==> src/rtl/pipe_pkg.sv <==
// pipe_pkg: shared constants and FSM state type for the MEM pipeline stage
package pipe_pkg;
  localparam int DATA_W = 32;
  localparam logic [3:0] BE_WORD = 4'hF;
  localparam logic [4:0] RA_ADDR = 5'd31;
  typedef enum logic {IDLE, BUSY} state_t;
endpackage

==> src/rtl/load_align.sv <==
// load_align: selects the addressed byte lane of a load and sign/zero-extends it
module load_align
  import pipe_pkg::*;
(
  input  logic [DATA_W-1:0] rdata_i,
  input  logic [1:0]        offset_i,
  input  logic              byte_i,
  input  logic              sign_i,
  output logic [DATA_W-1:0] data_o
);
  logic [7:0] lane;
  assign lane = rdata_i[{offset_i, 3'b000} +: 8];
  assign data_o = byte_i ? {{24{sign_i & lane[7]}}, lane} : rdata_i;
endmodule

==> src/rtl/mem_access_stage.sv <==
// mem_access_stage: MEM pipeline stage driving a req/ack data-memory port and the WB registers
// Define ALIGN_CHECK_EN to reject misaligned word accesses with a misalign_err pulse.
module mem_access_stage
  import pipe_pkg::*;
(
  input  logic              clk,
  input  logic              rst,
  input  logic [DATA_W-1:0] PC_MEM,
  input  logic [DATA_W-1:0] ALU_OUT_MEM,
  input  logic [DATA_W-1:0] MEM_WRITE_MEM,
  input  logic [DATA_W-1:0] REG_WRITE,
  input  logic [4:0]        REG_WRITE_ADDR,
  input  logic              RegWr_MEM,
  input  logic              MemRd_MEM,
  input  logic              MemWr_MEM,
  input  logic              SigCtr_MEM,
  input  logic              byte_MEM,
  output logic              dmem_req,
  output logic              dmem_we,
  output logic [DATA_W-1:0] dmem_addr,
  output logic [DATA_W-1:0] dmem_wdata,
  output logic [3:0]        dmem_be,
  input  logic              dmem_ack,
  input  logic [DATA_W-1:0] dmem_rdata,
  output logic              stall,
  output logic [DATA_W-1:0] PC_WB,
  output logic              RegWr_WB,
  output logic [4:0]        REG_WRITE_ADDR_WB,
  output logic [DATA_W-1:0] REG_WRITE_DATA_WB,
  output logic              misalign_err
);
  state_t state_q, state_d;
  logic req_q, req_d, we_q, we_d, rw_q, rw_d;
  logic [3:0] be_q, be_d;
  logic [4:0] wa_q, wa_d;
  logic [DATA_W-1:0] addr_q, addr_d, wdata_q, wdata_d, pc_q, pc_d, wd_q, wd_d, ld_data;
  logic is_mem, mis;
  assign is_mem = MemRd_MEM | MemWr_MEM;
`ifdef ALIGN_CHECK_EN
  logic mis_q;
  assign mis = is_mem & ~byte_MEM & (ALU_OUT_MEM[1:0] != 2'b00);
  always_ff @(posedge clk) mis_q <= rst & (state_q == IDLE) & mis;
  assign misalign_err = mis_q;
`else
  assign mis = 1'b0;
  assign misalign_err = 1'b0;
`endif
  load_align u_load_align (
    .rdata_i (dmem_rdata),
    .offset_i(ALU_OUT_MEM[1:0]),
    .byte_i  (byte_MEM),
    .sign_i  (SigCtr_MEM),
    .data_o  (ld_data)
  );
  // WB registers default to a bubble; only completed or non-memory ops load them
  always_comb begin
    state_d = state_q;
    req_d = req_q;
    we_d = we_q;
    be_d = be_q;
    addr_d = addr_q;
    wdata_d = wdata_q;
    pc_d = '0;
    rw_d = 1'b0;
    wa_d = '0;
    wd_d = '0;
    stall = 1'b0;
    if (state_q == IDLE) begin
      if (is_mem && !mis) begin
        stall = 1'b1;
        state_d = BUSY;
        req_d = 1'b1;
        we_d = MemWr_MEM;
        be_d = byte_MEM ? 4'b0001 << ALU_OUT_MEM[1:0] : BE_WORD;
        addr_d = {ALU_OUT_MEM[31:2], 2'b00};
        wdata_d = byte_MEM ? {4{MEM_WRITE_MEM[7:0]}} : MEM_WRITE_MEM;
      end else begin
        pc_d = PC_MEM;
        rw_d = RegWr_MEM & ~mis;
        wa_d = REG_WRITE_ADDR;
        wd_d = REG_WRITE;
      end
    end else if (dmem_ack) begin
      state_d = IDLE;
      req_d = 1'b0;
      pc_d = PC_MEM;
      rw_d = RegWr_MEM;
      wa_d = REG_WRITE_ADDR;
      wd_d = we_q ? REG_WRITE : ld_data;
    end else begin
      stall = 1'b1;
    end
    if (!rst) stall = 1'b0;
  end
  always_ff @(posedge clk) begin
    if (!rst) begin
      state_q <= IDLE;
      req_q <= 1'b0;
      we_q <= 1'b0;
      be_q <= '0;
      addr_q <= '0;
      wdata_q <= '0;
      pc_q <= '0;
      rw_q <= 1'b0;
      wa_q <= '0;
      wd_q <= '0;
    end else begin
      state_q <= state_d;
      req_q <= req_d;
      we_q <= we_d;
      be_q <= be_d;
      addr_q <= addr_d;
      wdata_q <= wdata_d;
      pc_q <= pc_d;
      rw_q <= rw_d;
      wa_q <= wa_d;
      wd_q <= wd_d;
    end
  end
  assign dmem_req = req_q;
  assign dmem_we = we_q;
  assign dmem_be = be_q;
  assign dmem_addr = addr_q;
  assign dmem_wdata = wdata_q;
  assign PC_WB = pc_q;
  assign RegWr_WB = rw_q;
  assign REG_WRITE_ADDR_WB = wa_q;
  assign REG_WRITE_DATA_WB = wd_q;
endmodule

==> config.mk <==
export PLATFORM = asap7
export DESIGN_NAME = mem_access_stage
export DESIGN_NICKNAME = d
export VERILOG_FILES = /design/src/rtl/pipe_pkg.sv /design/src/rtl/load_align.sv /design/src/rtl/mem_access_stage.sv
export SDC_FILE = /design/constraint.sdc
export NUM_CORES = 1
export LEC_CHECK = 0
export ABC_AREA = 1
export BUFFER_PORTS_ARGS = -buffer_cell BUFx2_ASAP7_75t_R
export CELL_PAD_IN_SITES_DETAIL_PLACEMENT = 1
export CELL_PAD_IN_SITES_GLOBAL_PLACEMENT = 2
export CORE_UTILIZATION = 26
export CORNER = WC
export DETAILED_ROUTE_END_ITERATION = 10
export PLACE_DENSITY_LB_ADDON = 0.3
export SYNTH_ARGS = -nofsm -noshare
export SYNTH_HDL_FRONTEND = slang
export SYNTH_SLANG_ARGS = --single-unit
==> constraint.sdc <==
# times in ps, capacitances in fF
create_clock -name clk -period 340 [get_ports clk]
set_input_delay 68 -clock clk [delete_from_list [all_inputs] [get_ports clk]]
set_output_delay 68 -clock clk [all_outputs]
set_load 0.5 [all_outputs]
==> results.txt, run 1 <==
Global-route wire length before repair - 4621 um
CP max FO - 2
Largest net degree at the start of global routing - 33
Clock Power Share - 35.3%
TritonCTS Buffers - 17
DIE AREA - 441.0 um^2
# diodes - 0
Reg2Reg Depth - 10
Initial core utilization - 26.20%
Yosys reg bits - 139
Failing checks - negative setup slack
Max-slew headroom - 48.05%
Die height - 21.00 um
Cell leakage power - 2021 nW
CP Launch Type - register
CTS tree - done
Post-route ant nets - 0
P_sw - 0.2776 mW
Worst Max-Slew Pin Slew - 166.2 ps
Final Cell Area - 150.8 um^2
WP data required - 272 ps
Reg-to-reg slack, setup - -37 ps
Clk sinks - 139
Status - finished, violations left
Synthesized cell area - 93.85 um^2
Max Cap Violations - 0
GRT overflow - 0
CP endpoint - stall
Remaining DRCs - 0
Min cycle time layout - 429.0 ps
Rows - 70
Warnings, synthesis - 1
Final Hold Fails - 0
Share of layout cells above drive strength 1 - 64.29%
Maximum buffer depth of the clock tree - 2
PD cells - 7215 nW/um^2
Reg2reg end - REG_WRITE_DATA_WB[13]
Vias post-DR - 8,938
Final Max Slew Viols - 0
DR pass1 iterations - 3
CP Capture Type - output port
Clock transition at path regs - 24 ps
Crit. Startpoint - state_q
Avg WL per Cell - 2.084 um
Worst-Skew Late Latency - 126 ps
Sequential Power Share - 38.9%
Gate Count Post-Synth - 800
Fmax - 2331 MHz
Hold crit path type - in -> reg
Vias per Instance - 5.793
Placed insts - 1,236
IO Count - 315
Clk root buf - BUFx4
Die Width - 21.00 um
Core Footprint - 358.2 um^2
Input/output buffers - 311
GRT Util Overall - 8.515%
DP Wirelength - 2233 um
Seq/Total Area, Yosys - 43.19%
Final setup viols - 84
Sw Share - 25.51%
Combinational share of power - 25.8%
Avg Synthesized Cell Area - 0.1173 um^2
Critical path arrival - 361 ps
Peak supply drop - 0.003314 V
DRC violation total after the first TritonRoute iteration - 72
Crit Path Category - reg -> out
RSZ-0062 raised after global routing - true
Internal cell power - 0.8087 mW
Final weighted congestion in routability-driven placement - 0.5407
Clk_skew - 7.545 ps
Routed wire length - 3215 um
Worst r2r src - state_q
Vias in the first global route - 8,803
H-tree levels - 4
Synth-to-layout area growth - 60.73%
Nets - 1,564
Final period utilization - 126.2%
Fin cells - 1,543
Final WS setup - -88.96 ps
Cell variety after synth - 21
Placed standard-cell area - 120.3 um^2
-- sequential cells by signal, indices dropped and copies added (netlist names) --
name / count
dmem_be: 4
state_q: 1
RegWr_WB: 1
dmem_wdata: 32
PC_WB: 32
REG_WRITE_ADDR_WB: 5
REG_WRITE_DATA_WB: 32
dmem_we: 1
dmem_addr: 30
dmem_req: 1
-- worst max-delay path, cell delays in order, from the launching register on --
cell	delay [ps]
DFFHQNx1	81
BUFx3	39
NAND2x2	18
BUFx3	28
AND3x1	39
BUFx3	29
-- logic make-up (layout without fill, tap and decap cells) --
kind of cell | after synthesis | count (layout) | share of synthesized area [%]
flip-flops | 139 | 139 | 43.19
AO/OA/AOI/OAI | 271 | 271 | 30.20
other | 1 | 3 | 0.04661
AND/OR/NAND/NOR | 127 | 127 | 12.02
buffers and inverters | 262 | 863 | 14.54
-- stage by stage --
| step | worst slack [ps] | setup TNS (ps) | util [%] | total power [mW] | hold slack, ps |
|---|---|---|---|---|---|
| floorplan | -1.722 | -51.65 | - | 0.5716 | 78.93 |
| global placement | -4.711 | -140.1 | 33.59 | 0.6499 | 85.43 |
| detailed placement | -9.383 | -300.7 | 33.59 | 0.6503 | 84.92 |
| CTS | -100.8 | -2203 | 39.45 | 1.066 | 0.1423 |
| global route | -111.6 | -3559 | 42.11 | 1.127 | -1.355 |
| finish | -88.96 | -2184 | 42.11 | 1.088 | 5.380 |
-- synth_stat cells --
master    number  share of area [%]
INVx1        204                9.5
OA21x2       152                 17
DFFHQNx1     139                 43
NAND2x1       62                5.8
AO21x1        56                5.2
AND2x2        48                4.5
BUFx2         36                2.8
AOI21x1       35                4.3
OAI22x1       14                2.2
BUFx3         13                1.2
AND3x1        11                1.0
OAI21x1        9                1.1
BUFx6f         5               0.78
INVx2          4               0.25
AOI211x1       3               0.56
NOR2x1         3               0.28
OA211x2        2               0.25
AND2x4         1               0.16
NAND2x2        1               0.16
NOR2x2         1               0.16
TIELOx1        1              0.047
-- metal layers --
metal	share of wire (%)	global-route usage, %	wire length (um)	up-vias
M2	41	18.50	1311	4672
M3	46	16.30	1463	454
M5	5.3	3.147	172	2
M6	0	0	0	0
M4	8.3	3.870	268	183
M1	-	-	-	3627
M7	0	0	0	-
-- cells in the final DEF, fill, tap and decap left out, types with 14 or more instances in the layout --
master    instances
BUFx10           18
NAND2x2          34
BUFx2           576
BUFx3            21
DFFHQNx1        138
OA21x2          152
BUFx12f          15
INVx1           200
AOI21x1          35
AND2x2           42
NAND2x1          29
OAI22x1          14
AO21x1           56
-- area by class of cell --
class                      count  area (um^2)
fill                        2462        207.4
timing repair buffer         624        49.69
multi-input combinational    398        41.90
sequential                   139        40.55
inverter                     208        9.273
clock buffer                  28        4.972
tap                          140        4.082
clock inverter                 3       0.2479
tie                            3       0.1312
-- power by group through the flow --
stage | combinational [mW] | clock, mW | sequential [mW]
floorplan | 0.137 | 0 | 0.434
global placement | 0.215 | 0 | 0.435
detailed placement | 0.215 | 0 | 0.435
CTS | 0.252 | 0.391 | 0.423
global route | 0.296 | 0.407 | 0.424
finish | 0.281 | 0.384 | 0.423
-- how the worst min path moves through the flow --
stage,startpoint,cells past startpoint,slack [ps],endpoint
after floorplan,PC_MEM[18],1,79,PC_WB[18]
after global placement,dmem_be[2],1,85,dmem_be[2]
after detailed placement,dmem_be[1],1,85,dmem_be[1]
after CTS,MEM_WRITE_MEM[31],3,0.1,dmem_wdata[31]
after global routing,dmem_rdata[30],4,-1,REG_WRITE_DATA_WB[30]
final,dmem_rdata[30],4,5,REG_WRITE_DATA_WB[30]
-- repair_timing --
| item | CTS | global route |
|---|---|---|
| endpoints found under the setup margin | 3 | 96 |
| hold buffers | 204 | 33 |
| endpoints found under the hold margin | 120 | 33 |
| resized for setup | 10 | 90 |
| pin swaps | 1 | 33 |
| setup buffers | 8 | 24 |
| gates cloned | 0 | 7 |
(Power assumes the default switching activity.)
==> run 2: changes to the inputs <==
--- a/config.mk
+++ b/config.mk
@@ -6,13 +6,14 @@
 export NUM_CORES = 1
 export LEC_CHECK = 0
 export ABC_AREA = 1
-export BUFFER_PORTS_ARGS = -buffer_cell BUFx2_ASAP7_75t_R
 export CELL_PAD_IN_SITES_DETAIL_PLACEMENT = 1
 export CELL_PAD_IN_SITES_GLOBAL_PLACEMENT = 2
-export CORE_UTILIZATION = 26
+export CORE_UTILIZATION = 33
 export CORNER = WC
 export DETAILED_ROUTE_END_ITERATION = 10
+export DONT_BUFFER_PORTS = 1
 export PLACE_DENSITY_LB_ADDON = 0.3
+export RECOVER_POWER = 100
 export SYNTH_ARGS = -nofsm -noshare
 export SYNTH_HDL_FRONTEND = slang
 export SYNTH_SLANG_ARGS = --single-unit
==> results.txt, run 2 (same netlist as run 1, synthesis figures left out) <==
Remaining DRCs - 0
Clock transition at path regs - 23 ps
Most common cell after layout, fill and taps aside - BUFx2
Final Max Slew Viols - 0
Rows - 62
Largest net degree at the start of global routing - 68
Worst r2r src - state_q
Input/output buffers - 0
Clk sinks - 139
CP max stage cell - DFFHQNx1
Crit. Startpoint - state_q
Vias post-DR - 8,501
Fin util - 48.69%
Critical path arrival - 319 ps
WL M3 - 1633 um
Die height - 18.86 um
Placed standard-cell area - 95.76 um^2
Final period utilization - 113.9%
Final weighted congestion in routability-driven placement - 0.5772
CP delay by family, top - flip-flops
PnR Total Power - 1.086 mW
Final WS setup - -47.20 ps
Status - finished, violations left
Reg-to-reg slack, setup - -34 ps
Core Footprint - 281.1 um^2
Fmax - 2583 MHz
Share of layout cells above drive strength 1 - 57.75%
Clk_skew - 7.834 ps
Min cycle time layout - 387.2 ps
Initial core utilization - 33.38%
Crit Path Category - reg -> out
Avg WL per Cell - 2.460 um
CP Launch Type - register
Vias in the first global route - 7,470
Crit path buffers/inverters - 2
Failing checks - negative setup slack
Max Cap Violations - 0
Fillers - 2,033
DR WL M4 - 270 um
Peak supply drop - 0.003290 V
DIE AREA - 355.9 um^2
Critical Path, Cell by Cell - INVx2 -> AND2x4 -> INVx3 -> AND3x4
CTS tree - done
CP max FO - 2
Hold EP - REG_WRITE_DATA_WB[23]
Final Cell Area - 136.9 um^2
Synth-to-layout area growth - 45.86%
Global-route wire length before repair - 4234 um
Placed insts - 894
Worst Max-Slew Pin Slew - 158.3 ps
Register area - 40.55 um^2
Max-slew headroom - 50.52%
PD cells - 7932 nW/um^2
Final setup viols - 85
DR pass1 iterations - 3
RSZ-0062 raised after global routing - true
M2 wire length - 1197 um
Die Width - 18.86 um
Fin cells - 1,350
WP data required - 272 ps
Reg2Reg Depth - 10
DP Wirelength - 1969 um
Post-route ant nets - 0
Routed wire length - 3321 um
CP Capture Type - output port
Most frequent cells in the layout - 413 x BUFx2, 202 x INVx1, 152 x OA21x2
Final Hold Fails - 0
Worst Hold Slack - 4.383 ps
Top Metal Used - M5
Worst-Skew Late Latency - 123 ps
Clk root buf - BUFx4
DRC violation total after the first TritonRoute iteration - 123
Nets - 1,387
Maximum buffer depth of the clock tree - 2
IO Count - 315
Reg2reg end - REG_WRITE_DATA_WB[20]
H-tree levels - 4
CP peak stage delay - 88 ps
GRT Util Overall - 9.567%
Hold crit path type - in -> reg
# diodes - 0
Multi-input combinational cell area - 41.09 um^2
GRT overflow - 0
Vias per Instance - 6.297
Hold path start - REG_WRITE[23]
Worst hold path depth - 4
Cell leakage power - 1735 nW
TritonCTS Buffers - 17
-- run 2: cell count changes in the layout (fill, tap and decap cells not counted), sizes merged --
cell	previous run	this run
BUF	652	473
INV	211	213
-- run 2: cell type report --
class                           instances  area share (%)
Tap cell                              124           2.641
Clock buffer                           26           3.888
Sequential cell                       139           29.62
Multi-Input combinational cell        398           30.01
Tie cell                                3         0.09586
Timing Repair Buffer                  447           26.68
Clock inverter                          5          0.3408
Inverter                              208           6.721
-- run 2: power breakdown --
| part | switching, mW | leakage (nW) | total (mW) | internal (mW) |
|---|---|---|---|---|
| registers | 0.00802 | 379 | 0.424 | 0.415 |
| clock network | 0.157 | 118 | 0.419 | 0.262 |
| logic | 0.109 | 1240 | 0.243 | 0.133 |
| total | 0.274 | 1730 | 1.09 | 0.810 |
-- run 2: through the flow --
| stage | setup TNS (ps) | worst slack, ps |
|---|---|---|
| after floorplan | -51.65 | -1.722 |
| after global placement | 0 | 8.016 |
| after detailed placement | 0 | 3.284 |
| after CTS | -520.7 | -53.66 |
| after global routing | -3280 | -63.25 |
| final | -1815 | -47.20 |
-- run 2: timing repair --
| action | CTS | global route |
|---|---|---|
| setup buffers | 6 | 12 |
| gates cloned | 3 | 4 |
| hold buffers | 189 | 213 |
| endpoints found under the setup margin | 11 | 100 |
| resized for setup | 23 | 49 |
| endpoints found under the hold margin | 139 | 116 |
| pin swaps | 5 | 15 |
-- run 2: worst max path at each step --
stage,endpoint,slack (ps),cells after the start
after floorplan,PC_WB[0],-2,6
after global placement,REG_WRITE_DATA_WB[14],8,7
after detailed placement,REG_WRITE_DATA_WB[30],3,7
after CTS,stall,-54,4
after global routing,stall,-63,4
final,stall,-47,4
-- run 2: per-layer routing --
metal | track usage, % | vias up
M7 | 0 | -
M4 | 4.130 | 188
M3 | 18.02 | 563
M6 | 0 | 0
M1 | - | 3273
M2 | 19.49 | 4477
M5 | 5.607 | 0
-- run 2: worst register-to-register path: stages, from the launching register on --
cell and delay [ps]:
DFFHQNx1 88, INVx2 23, AND2x4 32, INVx3 11, BUFx2 30, AOI21x1 22
BUFx6f 41, BUFx6f 37, BUFx12f 26, NAND2x1 18, AOI21x1 19
==> run 3: changes to the inputs <==
--- a/config.mk
+++ b/config.mk
@@ -12,7 +12,7 @@
 export CORNER = WC
 export DETAILED_ROUTE_END_ITERATION = 10
 export DONT_BUFFER_PORTS = 1
-export PLACE_DENSITY_LB_ADDON = 0.3
+export PLACE_DENSITY = 0.87
 export RECOVER_POWER = 100
 export SYNTH_ARGS = -nofsm -noshare
 export SYNTH_HDL_FRONTEND = slang
==> results.txt, run 3 (same netlist as run 1, synthesis figures left out) <==
Status - finished, violations left
Failing checks - negative hold slack, negative setup slack
Worst-Skew Late Latency - 125 ps
DIE AREA - 355.9 um^2
Share of layout cells above drive strength 1 - 56.44%
IO Count - 315
Reg2reg end - REG_WRITE_DATA_WB[26]
Vias per Instance - 6.373
Synth-to-layout area growth - 43.70%
Clk sinks - 139
Worst Hold Slack - -1.382 ps
Placed standard-cell area - 96.01 um^2
DR WL M4 - 340 um
Final period utilization - 113.8%
Final Hold Fails - 1
CP Capture Type - register
Max Cap Violations - 0
CP Launch Type - register
RSZ-0062 raised after global routing - true
Fmax - 2585 MHz
Die height - 18.86 um
CP max FO - 9
Worst Max-Slew Pin Slew - 160.2 ps
Reg-to-reg slack, setup - -47 ps
Clk_skew - 8.189 ps
Max-slew headroom - 49.94%
Peak supply drop - 0.003141 V
TritonCTS Buffers - 17
Worst hold path depth - 4
Hold path start - REG_WRITE[14]
CTS tree - done
DRC violation total after the first TritonRoute iteration - 103
Most common cell after layout, fill and taps aside - BUFx2
Routed wire length - 3387 um
Core Footprint - 281.1 um^2
WP data required - 437 ps
Final WS setup - -46.81 ps
Hold EP - REG_WRITE_DATA_WB[14]
Final Max Slew Viols - 0
Vias post-DR - 8,603
Clk root buf - BUFx4
Clock transition at path regs - 27 ps
Input/output buffers - 0
PD cells - 8002 nW/um^2
Cell leakage power - 1613 nW
Most frequent cells in the layout - 421 x BUFx2, 202 x INVx1, 152 x OA21x2
Crit Path Category - reg -> reg
Pre-CTS WS - 5.513 ps
Hold crit path type - in -> reg
Remaining DRCs - 0
Die Width - 18.86 um
Top Metal Used - M5
Global-route wire length before repair - 4157 um
Critical path arrival - 484 ps
Final weighted congestion in routability-driven placement - 0.5485
GRT Util Overall - 9.353%
Vias in the first global route - 7,383
Avg WL per Cell - 2.509 um
DR pass1 iterations - 4
Rows - 62
M2 wire length - 1149 um
Fillers - 1,987
WL M3 - 1690 um
DP Wirelength - 1905 um
Initial core utilization - 33.38%
Post-route ant nets - 0
# diodes - 0
Final Cell Area - 134.9 um^2
Reg2Reg Depth - 9
Worst r2r src - state_q
Min cycle time layout - 386.8 ps
Crit. Startpoint - state_q
GRT overflow - 0
H-tree levels - 4
Nets - 1,386
Largest net degree at the start of global routing - 68
Maximum buffer depth of the clock tree - 2
Setup TNS - -1895 ps
Final setup viols - 79
==> run 3: where the power goes <==
| group | total (mW) | internal (mW) | switching (mW) | leakage (nW) |
|---|---|---|---|---|
| clock network | 0.425 | 0.239 | 0.187 | 116 |
| logic | 0.231 | 0.123 | 0.106 | 1120 |
| registers | 0.423 | 0.415 | 0.00825 | 379 |
| total | 1.08 | 0.777 | 0.301 | 1610 |
==> run 3: through the flow <==
step	utilization [%]	power, mW	cells	hold WS (ps)
after floorplan	-	0.5716	802	78.93
after global placement	34.15	0.5839	898	79.04
after detailed placement	34.15	0.5851	898	79.29
after CTS	41.87	1.038	1121	-56.34
after global routing	47.97	1.107	1350	-6.259
final	47.97	1.079	1350	-1.382
==> run 3: worst max-delay path, stage by stage, from the launching register on <==
cell,delay (ps)
DFFHQNx1,87
BUFx3,38
NAND2x2,15
BUFx2,32
BUFx2,29
AOI21x1,19
BUFx6f,46
BUFx6f,42
NAND2x1,21
AOI21x1,22
==> run 3: worst max-delay path by stage <==
stage,end,cells after the start
2_1_floorplan,PC_WB[0],6
3_3_place_gp,PC_WB[10],7
3_5_place_dp,REG_WRITE_ADDR_WB[2],7
4_1_cts,stall,3
5_1_grt,stall,3
6_report,REG_WRITE_DATA_WB[26],9
==> run 3: timing repair <==
item	CTS	global route
pin swaps	1	2
hold endpoints to repair	139	120
hold buffers	188	226
setup buffers	3	2
cloned	0	1
setup endpoints to repair	6	71
==> run 3: final cells by class <==
type / instances / area [um^2] / area share (%)
clock inverters: 12 / 3.033 / 2.249
inverters: 208 / 9.215 / 6.832
flip-flops and latches: 139 / 40.55 / 30.06
clock buffers: 20 / 4.447 / 3.297
repair buffers: 446 / 34.07 / 25.26
multi-input cells: 398 / 39.80 / 29.51
well taps: 124 / 3.616 / 2.681
tie cells: 3 / 0.1312 / 0.09730
==> run 3: layer usage <==
metal  vias to the layer above  global-route usage, %
M4                         197                  4.795
M2                        4522                  18.64
M3                         612                  17.71
M5                           0                  5.049
M1                        3272                      -
M7                           -                      0
M6                           0                      0
